--- config.mk ---
export PLATFORM = ihp-sg13g2
export DESIGN_NAME = decode_issue_scoreboard
export DESIGN_NICKNAME = d
export VERILOG_FILES = /design/src/rtl/decode_issue_scoreboard.sv
export SDC_FILE = /design/constraint.sdc
export NUM_CORES = 1
export LEC_CHECK = 0
export BUFFER_PORTS_ARGS = -buffer_cell sg13g2_buf_2
export CORE_ASPECT_RATIO = 0.8
export CORE_MARGIN = 24
export CORE_UTILIZATION = 45
export DETAILED_ROUTE_END_ITERATION = 8
export PLACE_DENSITY = 0.74
export REMOVE_ABC_BUFFERS = 1
export SKIP_CTS_REPAIR_TIMING = 1
export SLEW_MARGIN = 20
export SYNTH_ARGS = -nofsm -noshare
export SYNTH_HDL_FRONTEND = slang
export SYNTH_SLANG_ARGS = --single-unit
--- constraint.sdc ---
create_clock -name clk_i -period 2.9 [get_ports clk_i]
set_clock_uncertainty 0.1 [all_clocks]
set_input_delay 0.145 -clock clk_i [delete_from_list [all_inputs] [get_ports clk_i]]
set_output_delay 0.145 -clock clk_i [all_outputs]
set_load 0.005 [all_outputs]
--- src/rtl/decode_issue_scoreboard.sv ---
// decode_issue_scoreboard
// Decode-to-execute issue stage: a per-register load-use scoreboard that
// stalls dependent instructions, plus a registered payload stage with
// valid/ready handshake and branch flush.
// Optional performance counters are enabled with the macro
// DECODE_ISSUE_PERF_CNT_EN; without it stall_count_o/flush_count_o are 0.
module decode_issue_scoreboard #(
    parameter int ADDR_WIDTH    = 4,
    parameter int NUM_SRC       = 3,
    parameter int PAYLOAD_WIDTH = 96,
    parameter int LOAD_LATENCY  = 1
) (
    input  logic                            clk_i,
    input  logic                            reset_i,
    input  logic                            in_valid_i,
    output logic                            in_ready_o,
    input  logic [NUM_SRC*ADDR_WIDTH-1:0]   src_addr_i,
    input  logic [NUM_SRC-1:0]              src_used_i,
    input  logic [ADDR_WIDTH-1:0]           dest_addr_i,
    input  logic                            dest_write_en_i,
    input  logic                            is_load_i,
    input  logic [PAYLOAD_WIDTH-1:0]        payload_i,
    input  logic                            flush_i,
    input  logic                            out_ready_i,
    output logic                            out_valid_o,
    output logic [NUM_SRC*ADDR_WIDTH-1:0]   out_src_addr_o,
    output logic [ADDR_WIDTH-1:0]           out_dest_addr_o,
    output logic                            out_dest_write_en_o,
    output logic                            out_is_load_o,
    output logic [PAYLOAD_WIDTH-1:0]        out_payload_o,
    output logic                            hazard_o,
    output logic [31:0]                     stall_count_o,
    output logic [31:0]                     flush_count_o
);

    localparam int NUM_REGS = 1 << ADDR_WIDTH;
    localparam int CNT_W    = (LOAD_LATENCY < 1) ? 1 : $clog2(LOAD_LATENCY + 1);

    // Output register state; write-enable and load flags are gated by valid
    // at the ports so stale fields never look live.
    logic                          valid_reg;
    logic [NUM_SRC*ADDR_WIDTH-1:0] src_reg;
    logic [ADDR_WIDTH-1:0]         dest_reg;
    logic                          dest_we_reg;
    logic                          is_load_reg;
    logic [PAYLOAD_WIDTH-1:0]      payload_reg;

    // One bit per register: a load result is still in flight.
    logic [NUM_REGS-1:0]           busy;

    logic hazard_any;
    logic stage_free;
    logic issue;
    logic load_set;
    logic flush_clear;

    // Any used source slot that names a busy register is a load-use hazard.
    always_comb begin
        hazard_any = 1'b0;
        for (int k = 0; k < NUM_SRC; k++) begin
            if (src_used_i[k] && busy[src_addr_i[k*ADDR_WIDTH +: ADDR_WIDTH]]) begin
                hazard_any = 1'b1;
            end
        end
    end

    assign hazard_o    = in_valid_i & hazard_any;
    assign stage_free  = ~valid_reg | out_ready_i;
    assign in_ready_o  = ~hazard_o & ~flush_i & stage_free;
    assign issue       = in_valid_i & in_ready_o;
    assign load_set    = issue & is_load_i & dest_write_en_i;
    assign flush_clear = flush_i & valid_reg & is_load_reg;

    // Output register: reset, then flush, then issue, then bubble, else hold.
    always_ff @(posedge clk_i) begin
        if (reset_i) begin
            valid_reg   <= 1'b0;
            src_reg     <= '0;
            dest_reg    <= '0;
            dest_we_reg <= 1'b0;
            is_load_reg <= 1'b0;
            payload_reg <= '0;
        end else if (flush_i) begin
            valid_reg   <= 1'b0;
        end else if (issue) begin
            valid_reg   <= 1'b1;
            src_reg     <= src_addr_i;
            dest_reg    <= dest_addr_i;
            dest_we_reg <= dest_write_en_i;
            is_load_reg <= is_load_i;
            payload_reg <= payload_i;
        end else if (out_ready_i) begin
            valid_reg   <= 1'b0;
        end
    end

    assign out_valid_o         = valid_reg;
    assign out_src_addr_o      = src_reg;
    assign out_dest_addr_o     = dest_reg;
    assign out_dest_write_en_o = valid_reg & dest_we_reg;
    assign out_is_load_o       = valid_reg & is_load_reg;
    assign out_payload_o       = payload_reg;

    // Scoreboard: one down-counter per register. A new load sets it, a
    // flushed held load clears it, each downstream advance counts it down.
    generate
        for (genvar gi = 0; gi < NUM_REGS; gi++) begin : g_sb
            logic [CNT_W-1:0] cnt_reg;

            // Per-entry counter update with set > flush-clear > decrement.
            always_ff @(posedge clk_i) begin
                if (reset_i) begin
                    cnt_reg <= '0;
                end else if (load_set && (dest_addr_i == ADDR_WIDTH'(gi))) begin
                    cnt_reg <= CNT_W'(LOAD_LATENCY);
                end else if (flush_clear && (dest_reg == ADDR_WIDTH'(gi))) begin
                    cnt_reg <= '0;
                end else if (out_ready_i && (cnt_reg != '0)) begin
                    cnt_reg <= cnt_reg - 1'b1;
                end
            end

            assign busy[gi] = (cnt_reg != '0);
        end
    endgenerate

`ifdef DECODE_ISSUE_PERF_CNT_EN
    logic [31:0] stall_count_reg;
    logic [31:0] flush_count_reg;

    // Saturating counts of hazard cycles and of flushes that killed a live instruction.
    always_ff @(posedge clk_i) begin
        if (reset_i) begin
            stall_count_reg <= '0;
            flush_count_reg <= '0;
        end else begin
            if (hazard_o && (stall_count_reg != 32'hFFFF_FFFF)) begin
                stall_count_reg <= stall_count_reg + 32'd1;
            end
            if (flush_i && valid_reg && (flush_count_reg != 32'hFFFF_FFFF)) begin
                flush_count_reg <= flush_count_reg + 32'd1;
            end
        end
    end

    assign stall_count_o = stall_count_reg;
    assign flush_count_o = flush_count_reg;
`else
    assign stall_count_o = 32'd0;
    assign flush_count_o = 32'd0;
`endif

endmodule

# --- Yosys cells after proc, flatten, opt, wreduce, memory -nomap -nowiden ---
# Cells that the tools add are included.
totals:
  ff_bits: 131
  inputBits: 122
classes:
  n_eq_ne: 30
  addsub: 16
  mux: 59
  reduce_logical: 72
  bitwise_logic: 14
  magnitude_cmp: 3
op_table:
  columns: ["cell", "n"]
  rows:
  - ["$eq A4 B4 Y1 const B", 16]
  - ["$mux W1", 56]
  - ["$logic_and A1 B1 Y1", 51]
  - ["$reduce_bool A3 Y1", 16]
  - ["$eq A4 B3 Y1 const B", 8]
  - ["$eq A4 B2 Y1 const B", 4]
  - ["$sub A1 B1 Y1 const B", 16]
  - ["$lt A4 B5 Y1 const B", 3]
  - ["$bmux W1 S4", 3]
  - ["$and A1 B1 Y1", 10]
  - ["$eq A4 B1 Y1 const B", 2]
  - ["$logic_not A4 Y1", 2]
  - ["$not A1 Y1", 3]
  - ["$reduce_and A2 Y1", 1]
  - ["$reduce_bool A2 Y1", 1]
  - ["$reduce_or A2 Y1", 1]
  - ["$or A1 B1 Y1", 1]

# --- Depth between registers and ports, before layout ---
# Gate-level depths: netlist (run 1).
logic_depth:
  word_depth: 15
  ltp_mapped: 10
  depth_no_buf: 6

# --- Worst setup path after synthesis (run 1) ---
# OpenSTA, ideal clock, no wires.
synth_timing:
  path_type: "input to register"
  startpoint: "input src_addr_i[4]"
  endpoint: "register dest_we_reg"
  cell_stages: 10
  path_slack_ns: 1.360
  arrival_ns: 1.319
  setup_ns: 0.122
  path_cell_list: "buf_4 > mux4_1 > nor2_1 > nor4_1 > nor4_2 > and3_1 > buf_8 > buf_16 > buf_16 > mux2_1"
synth_via:
  elab_chain_len: 11
synth_rtl:
  columns: ["element", "line", "rtl"]
  rows:
  - ["from (decl)", "17", "input logic [NUM_SRC*ADDR_WIDTH-1:0] src_addr_i,"]
  - ["$bmux W1 S4", "61", "if (src_used_i[k] && busy[src_addr_i[k*ADDR_WIDTH +: ADDR_WIDTH]]) begin"]
  - ["$mux W1 (implied by the code)", "61", null]
  - ["$logic_and A1 B1 Y1", "61", null]
  - ["$mux W1 (2 in a row)", "61", null]
  - ["$and A1 B1 Y1", "67", "assign hazard_o = in_valid_i & hazard_any;"]
  - ["$not A1 Y1", "69", "assign in_ready_o = ~hazard_o & ~flush_i & stage_free;"]
  - ["$and A1 B1 Y1 (2 in a row)", "69", null]
  - ["$and A1 B1 Y1", "70", "assign issue = in_valid_i & in_ready_o;"]
  - ["$reduce_and A2 Y1 (no line)", null, null]
  - ["to (signal assigned)", "89", "dest_we_reg <= dest_write_en_i;"]
  - ["to (decl)", "44", "logic dest_we_reg;"]
# Every way passes these cells. The select of a mux whose other input is x is not followed.
# A chain may end at the register's enable or synchronous reset.

# --- Final worst setup path (run 1) ---
layout_timing:
  startpoint: "input src_addr_i[4]"
  endpoint: "register payload_reg[70] (netlist: out_payload_o[70])"
layout_via:
  elab_chain_len: 11
layout_rtl:
  columns: ["element", "line", "rtl"]
  rows:
  - ["$bmux W1 S4", "61", null]
  - ["$mux W1 (implied by the code)", "61", null]
  - ["$logic_and A1 B1 Y1", "61", null]
  - ["$mux W1 (2 in a row)", "61", null]
  - ["$and A1 B1 Y1", "67", null]
  - ["$not A1 Y1", "69", null]
  - ["$and A1 B1 Y1 (2 in a row)", "69", null]
  - ["$and A1 B1 Y1", "70", null]
  - ["$reduce_and A2 Y1 (no line)", null, null]
  - ["to (signal assigned)", "91", "payload_reg <= payload_i;"]
  - ["to (decl)", "46", "logic [PAYLOAD_WIDTH-1:0] payload_reg;"]
# Every way passes these cells. The select of a mux whose other input is x is not followed.

==> results of run 1 <==
[worst max-delay path, cell delays in order]
cell	delay, ns
dlygate4sd3_1	0.35
buf_2	0.13
mux4_1	0.24
nor2_1	0.06
nor4_1	0.06
nor4_2	0.27
and3_1	0.28
buf_8	0.13
buf_1	0.22
mux2_1	0.21
dlygate4sd3_1	0.38
[power by group through the flow]
stage / Combinational, mW / Clock (mW) / Sequential, mW
floorplan: 0.269 / 0 / 2.59
global placement: 0.429 / 0 / 2.59
detailed placement: 0.433 / 0 / 2.60
CTS: 0.436 / 2.32 / 2.58
global route: 0.593 / 2.41 / 2.58
finish: 0.550 / 2.31 / 2.58
[per-layer routing]
metal	vias up	part of all wire (%)	wire length, um
Metal1	3369	-	-
Metal2	2878	54	19500
Metal3	120	45	16300
Metal4	0	1.9	710
Metal5	-	0	0
[how the worst min path moves through the flow]
stage                          start                 to  slack, ns  cells after the start
global route           src_addr_i[2]  out_src_addr_o[2]     0.0005                      3
floorplan                 in_valid_i        out_valid_o       0.15                      2
detailed placement  g_sb[15].cnt_reg   g_sb[15].cnt_reg       0.22                      2
CTS                          flush_i        out_valid_o      -0.13                      3
global placement    g_sb[14].cnt_reg   g_sb[14].cnt_reg       0.22                      2
finish                 src_addr_i[2]  out_src_addr_o[2]      0.007                      3
[cells in the mapped netlist]
| cell | number |
|---|---|
| nor4_1 | 3 |
| mux2_1 | 119 |
| and3_1 | 1 |
| buf_16 | 8 |
| and2_1 | 5 |
| o21ai_1 | 22 |
| buf_1 | 96 |
| mux2_2 | 4 |
| nor4_2 | 1 |
| dfrbpq_1 | 131 |
| nand3b_1 | 1 |
| nand3_1 | 23 |
| a21oi_1 | 3 |
| nor3_1 | 6 |
| nor2b_1 | 233 |
| buf_8 | 7 |
| a221oi_1 | 1 |
| buf_4 | 3 |
| tiehi | 1 |
| nand4_1 | 7 |
| nor2_1 | 15 |
| a22oi_1 | 1 |
| tielo | 1 |
| or2_1 | 2 |
| inv_1 | 5 |
| mux4_1 | 6 |
| nand2_1 | 20 |
| nand2b_1 | 8 |
[through the flow]
step	power, mW	hold slack (ns)
after floorplan	2.86	0.154
after global placement	3.02	0.225
after detailed placement	3.03	0.225
after global routing	5.59	0.000474
final	5.44	0.00670
after CTS	5.33	-0.129
[final cells by class]
cell class,instances,area share [%]
Inverter,5,0.139
Tie cell,195,7.22
Timing Repair Buffer,422,23.3
Clock inverter,3,0.0833
Clock buffer,49,7.68
Multi-Input combinational cell,481,28.8
Sequential cell,131,32.7
[logic make-up after synthesis]
logic type             Yosys count
and+or+nand+nor                325
DFF                            131
muxes                          129
buffers and inverters          119
AOI/OAI and AO/OA               27
other                            2
[cell usage in the layout, fill, tap and decap left out, drive strengths merged]
master and count:
buf 354, nor2b 233, dfrbpq 131, tiehi 131
mux2 123, dlygate4sd3 117, tielo 64, nand3 23
o21ai 22, nand2 20, nor2 15, nand2b 8
inv 8, nand4 7, mux4 6, nor3 6
and2 5, nor4 4, a21oi 3, or2 2
a22oi 1, a221oi 1, nand3b 1, and3 1
==> flow_summary_export.csv, run 1 <==
group,metric,value,unit
yosys,post_synth_xor_area_fraction,0,%
placement,placed_cells,1117,
sta,max_fanout_violation_count,1,
run,max_cap_violations,0,
global_routing,global_route_hottest_layer,"Metal2",
sta,tightest_slew,0.501,ns
drt,drt-total-wl,36500,um
floorplan,num_rows,40,
cells_and_area,num-fill-cells,1338,
global_routing,metal2_usage_in_global_routing,19.1,%
pwr,p_leak,766,nW
placement,detailedPlacementHpwl,26700,um
cts,worstSkewPairLatency,0.37,ns
global_routing,leftover_overflow_at_the_end_of_global_routing,0,
placement,dpl_worst_slack,0.727,ns
cells_and_area,antenna_cells,0,
yosys,yosysUniqueCellTypes,28,
global_routing,groute.layer.metal3.usage,15.3,%
cts,clk_pin_slew_worst_paths,0.02,ns
global_routing,track_usage,8.54,%
cells_and_area,area.sequential,6420,um2
setup_path,rr_startpoint,"g_sb[3].cnt_reg",
yosys,postSynthRegisterBits,131,
yosys,main_combinational_cell_family_by_area_after_synthesis,"simple AND/OR/NAND/NOR gates",
drt,drt_pass1_iterations,4,
cells_and_area,largest_register_ffs,96,
cts,tritoncts_num_sinks,131,
drt,antenna_left,0,
drt,detail_route.iter0.violations,302,
yosys,synth_top_cells_by_area,"dfrbpq_1 (48%), mux2_1 (16%), nor2b_1 (16%)",
yosys,yosys.area.top_type,"dfrbpq_1",
floorplan,die_boundary_width,241,um
cts,cts.root.buffer_cell,"buf_8",
pwr,peakVddDrop,3.71,mV
cts,tritoncts.num_buffers,49,
global_routing,grt_max_degree,17,
setup_path,critical_path.startpoint_type,"primary input",
setup_path,regToRegSetupSlack,0.65,ns
floorplan,tap_cells,0,
setup_path,crit_path_end_kind,"flip-flop",
setup_path,destination_of_the_worst_register_to_register_timing_path,"out_payload_o[70]",
sta,post-route-min-period,2.31,ns
setup_path,critPathArrivalTime,2.46,ns
cells_and_area,multiInputGateArea,5640,um2
floorplan,core_area,29100,um2
sta,report.final.slew_viol_count,0,
setup_path,worstSetupEndpoint,"out_payload_o[70]",
drt,drc,0,
global_routing,grt_util_metal4,0.115,%
placement,dpl-instance-area,16200,um2
setup_path,rr_worst_depth,9,
sta,setup-tns-final,0,ns
drt,num_vias,6367,
sta,post-route-period-util,79.7,%
cells_and_area,syn_to_final_growth,46.6,%
pwr,p_int,4.52,mW
yosys,synth.mux.area_fraction,18.5,%
setup_path,timing.critical_path.from,"src_addr_i[4]",
yosys,synth_top_cell_area_share,48.0,%
cells_and_area,final_core_util,67.3,%
setup_path,worst-setup-path-type,"in2reg",
pwr,netSwitchingFraction,16.9,%
setup_path,critical_path.max_fanout,8,
sta,fin_ws,0.588,ns
yosys,synth-compound-area-share,1.89,%
placement,place.gp.congestion,0.603,
global_routing,grt_pass1_wl,46900,um
sta,slew-limit-headroom,80.0,%
yosys,syn_area,13400,um2
yosys,ys_seq_area_share,48.0,%
floorplan,io_pins,303,
pwr,cellPowerDensity,277,nW/um2
drt,detail_route.wl_per_cell,28.4,um
global_routing,grt_pass1_vias,6250,
cells_and_area,drive_gt1_share,22.9,%
cells_and_area,nNetsFinal,1407,
cts,cts_tree,"done",
drt,viasPerCell,4.95,
floorplan,chipHeight,202,um
pwr,comb_power_share,10.1,%
yosys,syn_inst,733,
yosys,syn-mean-instance-area,18.2,um2
placement,port_buffers,238,
yosys,synthSimpleGateAreaFrac,21.9,%
floorplan,design.die.area,48700,um2
setup_path,worst-endpoint-required,3.05,ns
pwr,power.share.sequential,47.5,%
cts,max-clock-path-buffers,3,
sta,grt_setup_unrepaired,"false",
yosys,yosysWarningCount,1,
cts,htree_levels,5,
outcome,outcome,"finished with violations",
global_routing,antenna_found_initial,0,
cells_and_area,design_area,19600,um2
sta,max_freq,0.433,GHz
floorplan,initial_core_util,45.9,%
cells_and_area,fin_cells,1286,
min_path,worst_hold_path_type,"in2reg",
sta,endpoints_failing_hold,0,
outcome,failed_checks,"max-fanout violations",
pwr,total_switching_power,919,uW
pwr,clock_power_share,42.4,%
sta,setup-violations-final,0,
Note: power is estimated with default switching activity, not from simulation.
==> inputs of run 2 (changes only) <==
==> constraint.sdc (replaced) <==
create_clock -name clk_i -period 2.3 [get_ports clk_i]
set_clock_uncertainty 0.1 [all_clocks]
set_input_delay 0.115 -clock clk_i [delete_from_list [all_inputs] [get_ports clk_i]]
set_output_delay 0.115 -clock clk_i [all_outputs]
set_load 0.005 [all_outputs]
==> run 2 against run 1 <==
Effect of this change: routed wire length increased by 0.24%; worst hold slack better by 0.051 ns; clock power rose by 26%; critical path depth shrank 1; flip-flop and latch count stayed put; design area up 0.41%; die area stayed put; critical path type unchanged; via count rose by 0.39%; core utilization grew 0.27 points; combinational power up 27%; the flow still finishes with violations (max-fanout violations); setup slack got worse by 0.31 ns; highest routed layer is now Metal5; sequential power up 26%.
==> flow_summary_export.csv, run 2 (synthesized netlist as in run 1, its figures left out) <==
group,metric,value,unit
setup_path,critPathArrivalTime,2.17,ns
min_path,hold_end,"out_dest_addr_o[0]",
setup_path,rr_worst_depth,8,
sta,setup-violations-final,0,
min_path,worst_hold_path_type,"in2reg",
cells_and_area,fin_cells,1291,
pwr,cellPowerDensity,349,nW/um2
global_routing,grt_pass1_wl,46200,um
cts,max-clock-path-buffers,3,
setup_path,regToRegSetupSlack,0.32,ns
outcome,failed_checks,"max-fanout violations",
setup_path,worst-setup-path-type,"in2reg",
placement,dpl_worst_slack,0.289,ns
pwr,design_power_total,6.86,mW
drt,num_vias,6392,
floorplan,initial_core_util,45.9,%
cells_and_area,final_cell_mix,"buf_2 (243), nor2b_1 (233), dfrbpq_1 (131), tiehi (131), dlygate4sd3_1 (122)",
drt,antenna_left,0,
cells_and_area,final_core_util,67.6,%
floorplan,io_pins,303,
placement,detailedPlacementHpwl,26400,um
pwr,p_int,5.70,mW
sta,slew-limit-headroom,88.6,%
outcome,outcome,"finished with violations",
drt,detail_route.iter0.violations,437,
cts,tritoncts_num_sinks,131,
cts,cts.root.buffer_cell,"buf_8",
floorplan,core_area,29100,um2
cells_and_area,final_common_cell,"buf_2",
drt,drt_pass1_iterations,7,
sta,post-route-min-period,2.02,ns
pwr,power.share.sequential,47.4,%
pwr,peakVddDrop,11.0,mV
global_routing,antenna_found_initial,0,
sta,grt_setup_unrepaired,"false",
global_routing,grt_pass1_vias,6123,
pwr,p_leak,761,nW
setup_path,rr_startpoint,"g_sb[1].cnt_reg",
setup_path,critical_path.startpoint_type,"primary input",
sta,setup-tns-final,0,ns
cts,cts_tree,"done",
pwr,netSwitchingFraction,17.0,%
drt,drc,0,
cells_and_area,drive_gt1_share,23.1,%
sta,report.final.slew_viol_count,0,
cts,worstSkewPairLatency,0.37,ns
setup_path,worst-endpoint-required,2.45,ns
setup_path,crit_path_end_kind,"flip-flop",
cells_and_area,largest_register_ffs,96,
sta,post-route-period-util,87.9,%
floorplan,num_rows,40,
floorplan,tap_cells,0,
drt,viasPerCell,4.95,
min_path,hold_start,"in_valid_i",
floorplan,chipHeight,202,um
pwr,clock_power_share,42.5,%
cells_and_area,antenna_cells,0,
drt,detail_route.wl_per_cell,28.4,um
cells_and_area,syn_to_final_growth,47.2,%
min_path,hold-path-cell-count,5,
cts,tritoncts.num_buffers,49,
pwr,total_switching_power,1.17,mW
sta,tightest_slew,0.285,ns
cells_and_area,nNetsFinal,1412,
sta,endpoints_failing_hold,0,
run,max_cap_violations,0,
sta,max_fanout_violation_count,1,
floorplan,design.die.area,48700,um2
pwr,comb_power_share,10.2,%
cts,htree_levels,5,
setup_path,destination_of_the_worst_register_to_register_timing_path,"g_sb[15].cnt_reg",
setup_path,critical_path.max_fanout,7,
sta,fin_ws,0.279,ns
global_routing,grt_max_degree,17,
placement,placed_cells,1117,
sta,max_freq,0.495,GHz
cts,clk_pin_slew_worst_paths,0.02,ns
global_routing,track_usage,8.46,%
placement,port_buffers,238,
drt,drt-total-wl,36600,um
floorplan,die_boundary_width,241,um
placement,place.gp.congestion,0.609,
global_routing,leftover_overflow_at_the_end_of_global_routing,0,
run 2: critical path: stages:
cell           delay [ns]
dlygate4sd3_1        0.35
buf_2                0.12
mux4_1               0.25
nor2b_1              0.06
nor4_1               0.07
nor4_2               0.26
nand4_1              0.26
buf_1                0.20
o21ai_1              0.11
dlygate4sd3_1        0.38
run 2: routing by layer:
metal   part of all wire, %  up-vias  wire length (um)  track usage, %
Metal4                  2.2        6               810               0
Metal1                    -     3386                 -               -
Metal3                   44      119             16200            14.8
Metal2                   54     2881             19600            19.4
Metal5                 0.10        -                38               0
run 2: through the flow:
step	area (um2)	hold slack [ns]
final	19700	0.0578
after global routing	19700	0.0702
after CTS	17700	-0.163
after detailed placement	16200	0.221
after global placement	16200	0.223
after floorplan	13500	0.124
run 2: how the worst max path moves through the flow:
stage	end	slack [ns]	start
floorplan	out_payload_o[46]	-0.82	g_sb[7].cnt_reg
global placement	out_payload_o[70]	0.37	src_addr_i[9]
detailed placement	out_payload_o[48]	0.29	src_addr_i[9]
finish	g_sb[15].cnt_reg	0.28	src_addr_i[9]
CTS	out_payload_o[48]	0.33	g_sb[5].cnt_reg
global route	out_payload_o[48]	0.19	src_addr_i[10]
run 2: layout make-up:
| cell class | count | area, um2 |
|---|---|---|
| Multi-Input combinational cell | 481 | 5640 |
| Fill cell | 1331 | 9430 |
| Clock inverter | 3 | 16.3 |
| Inverter | 5 | 27.2 |
| Timing Repair Buffer | 427 | 4650 |
| Clock buffer | 49 | 1500 |
| Tie cell | 195 | 1420 |
| Sequential cell | 131 | 6420 |
run 2: power by group through the flow:
stage	Clock (mW)	Sequential, mW	Combinational, mW
2_1_floorplan	0	3.27	0.339
3_3_place_gp	0	3.27	0.539
3_5_place_dp	0	3.27	0.544
4_1_cts	2.94	3.25	0.547
5_1_grt	3.06	3.26	0.753
6_report	2.91	3.25	0.698
==> inputs of run 3 (changes only) <==
--- a/config.mk
+++ b/config.mk
@@ -10,7 +10,7 @@
 export CORE_MARGIN = 24
 export CORE_UTILIZATION = 45
 export DETAILED_ROUTE_END_ITERATION = 8
-export PLACE_DENSITY = 0.74
+export PLACE_DENSITY = 0.75
 export REMOVE_ABC_BUFFERS = 1
 export SKIP_CTS_REPAIR_TIMING = 1
 export SLEW_MARGIN = 20
==> run 3 against run 2 <==
Effect of this change: fmax increased by 1.6%; largest cell class unchanged; routed wire length fell by 2.0%; non-clock buffer count decreased by 2; the run still ends with max-fanout violations unresolved; power fell by 0.30%; sequential share of layout area about the same; critical path depth unchanged; clock power is essentially flat; register-to-register slack better by 0.03 ns; global-route usage is essentially flat; combinational power grew 0.7%; die area stayed put.
==> flow_summary_export.csv, run 3 (synthesized netlist as in run 1, its figures left out) <==
group,metric,value,unit
setup_path,timing.critical_path.slowest_cell_delay,0.38,ns
setup_path,worst-endpoint-required,2.45,ns
floorplan,chipHeight,202,um
drt,viasPerCell,4.87,
setup_path,crit_path_end_kind,"flip-flop",
pwr,p_int,5.70,mW
floorplan,num_rows,40,
global_routing,grt_max_degree,17,
floorplan,initial_core_util,45.9,%
placement,detailedPlacementHpwl,26400,um
cells_and_area,antenna_cells,0,
floorplan,tap_cells,0,
placement,place.gp.congestion,0.598,
sta,report.final.slew_viol_count,0,
setup_path,rr_worst_depth,8,
floorplan,die_boundary_width,241,um
cts,worstSkewPairLatency,0.36,ns
cts,max-clock-path-buffers,3,
sta,max_fanout_violation_count,1,
setup_path,critical_path.startpoint_type,"primary input",
placement,port_buffers,238,
drt,detail_route.iter0.violations,273,
setup_path,worstSetupEndpoint,"g_sb[9].cnt_reg",
min_path,hold-path-cell-count,3,
outcome,outcome,"finished with violations",
global_routing,track_usage,8.50,%
sta,fin_ws,0.310,ns
cells_and_area,final_cell_mix,"buf_2 (248), nor2b_1 (233), dfrbpq_1 (131), tiehi (131)",
setup_path,crit_path_frequent_cell,"dlygate4sd3_1",
placement,dpl_worst_slack,0.352,ns
cells_and_area,syn_to_final_growth,47.4,%
pwr,netSwitchingFraction,16.7,%
floorplan,core_area,29100,um2
pwr,comb_power_share,10.3,%
setup_path,regToRegSetupSlack,0.35,ns
drt,antenna_left,0,
cts,htree_levels,5,
setup_path,critical_path_cell_list,"dlygate4sd3_1 -> buf_2 -> mux4_1 -> nor2b_1 -> nor4_1 -> nor4_2 -> nand4_1 -> buf_1 -> o21ai_1 -> dlygate4sd3_1",
drt,detail_route.wl_per_cell,27.9,um
cts,cts.root.buffer_cell,"buf_8",
cells_and_area,design_area,19700,um2
cts,tritoncts.num_buffers,49,
placement,dpl-instance-area,16200,um2
cells_and_area,nNetsFinal,1410,
pwr,peakVddDrop,6.70,mV
global_routing,grt_pass1_vias,6346,
cells_and_area,final_common_cell,"buf_2",
floorplan,design.die.area,48700,um2
setup_path,destination_of_the_worst_register_to_register_timing_path,"g_sb[9].cnt_reg",
setup_path,critPathArrivalTime,2.14,ns
cts,clk_pin_slew_worst_paths,0.03,ns
global_routing,grt_pass1_wl,46800,um
min_path,worst_hold_path_type,"in2reg",
drt,drc,0,
cts,tritoncts_num_sinks,131,
setup_path,critical_path.max_fanout,8,
pwr,clock_power_share,42.2,%
pwr,total_switching_power,1.14,mW
run,max_cap_violations,0,
pwr,power.share.sequential,47.5,%
floorplan,io_pins,303,
pwr,cellPowerDensity,347,nW/um2
setup_path,timing.critical_path.from,"src_addr_i[9]",
outcome,failed_checks,"max-fanout violations",
global_routing,antenna_found_initial,0,
sta,setup-violations-final,0,
sta,post-route-period-util,86.5,%
sta,whs,0.00921,ns
drt,num_vias,6271,
cells_and_area,largest_register_ffs,96,
sta,tightest_slew,0.326,ns
sta,grt_setup_unrepaired,"false",
cells_and_area,final_core_util,67.7,%
global_routing,leftover_overflow_at_the_end_of_global_routing,0,
sta,setup-tns-final,0,ns
sta,endpoints_failing_hold,0,
drt,drt-total-wl,35900,um
pwr,p_leak,767,nW
drt,drt_pass1_iterations,4,
sta,post-route-min-period,1.99,ns
cts,cts_tree,"done",
setup_path,timing.critical_path.slowest_stage_cell,"dlygate4sd3_1",
cells_and_area,drive_gt1_share,23.7,%
sta,max_freq,0.502,GHz
setup_path,rr_startpoint,"g_sb[13].cnt_reg",
sta,slew-limit-headroom,87.0,%
setup_path,worst-setup-path-type,"in2reg",
[run 3: worst max-delay path, delay by kind of cell]
family	cells	cell delay, ns
buf+inv	4	1.04
simple gates	4	0.59
mux	1	0.25
compound gates	1	0.12
[run 3: layer usage]
| metal | up-vias | wire length [um] | GRT usage (%) |
|---|---|---|---|
| Metal1 | 3379 | - | - |
| Metal4 | 0 | 611 | 0 |
| Metal5 | - | 0 | 0 |
| Metal3 | 106 | 16300 | 15.5 |
| Metal2 | 2786 | 19000 | 18.8 |
[run 3: area by class of cell]
| class | count | area (um2) |
|---|---|---|
| Fill cell | 1299 | 9400 |
| Sequential cell | 131 | 6420 |
| Multi-Input combinational cell | 481 | 5640 |
| Timing Repair Buffer | 425 | 4680 |
| Clock buffer | 49 | 1500 |
| Tie cell | 195 | 1420 |
| Inverter | 5 | 27.2 |
| Clock inverter | 3 | 16.3 |
[run 3: power by group through the flow]
stage                     clock (mW)  sequential [mW]  combinational (mW)
after global routing            3.04             3.26               0.757
after global placement             0             3.27               0.547
after detailed placement           0             3.27               0.553
after CTS                       2.92             3.25               0.556
after floorplan                    0             3.27               0.339
final                           2.89             3.25               0.703
[run 3: stage by stage]
stage | cells | power (mW)
5_1_grt | 1289 | 7.06
4_1_cts | 1170 | 6.72
6_report | 1289 | 6.84
2_1_floorplan | 812 | 3.61
3_5_place_dp | 1118 | 3.83
3_3_place_gp | 1118 | 3.82
[run 3: how the worst min path moves through the flow]
stage / start / endpoint
after global placement: dest_addr_i[0] / out_dest_addr_o[0]
after global routing: src_addr_i[10] / out_src_addr_o[10]
after detailed placement: g_sb[7].cnt_reg / g_sb[7].cnt_reg
after CTS: dest_addr_i[0] / out_dest_addr_o[0]
final: src_addr_i[10] / out_src_addr_o[10]
after floorplan: in_valid_i / out_valid_o
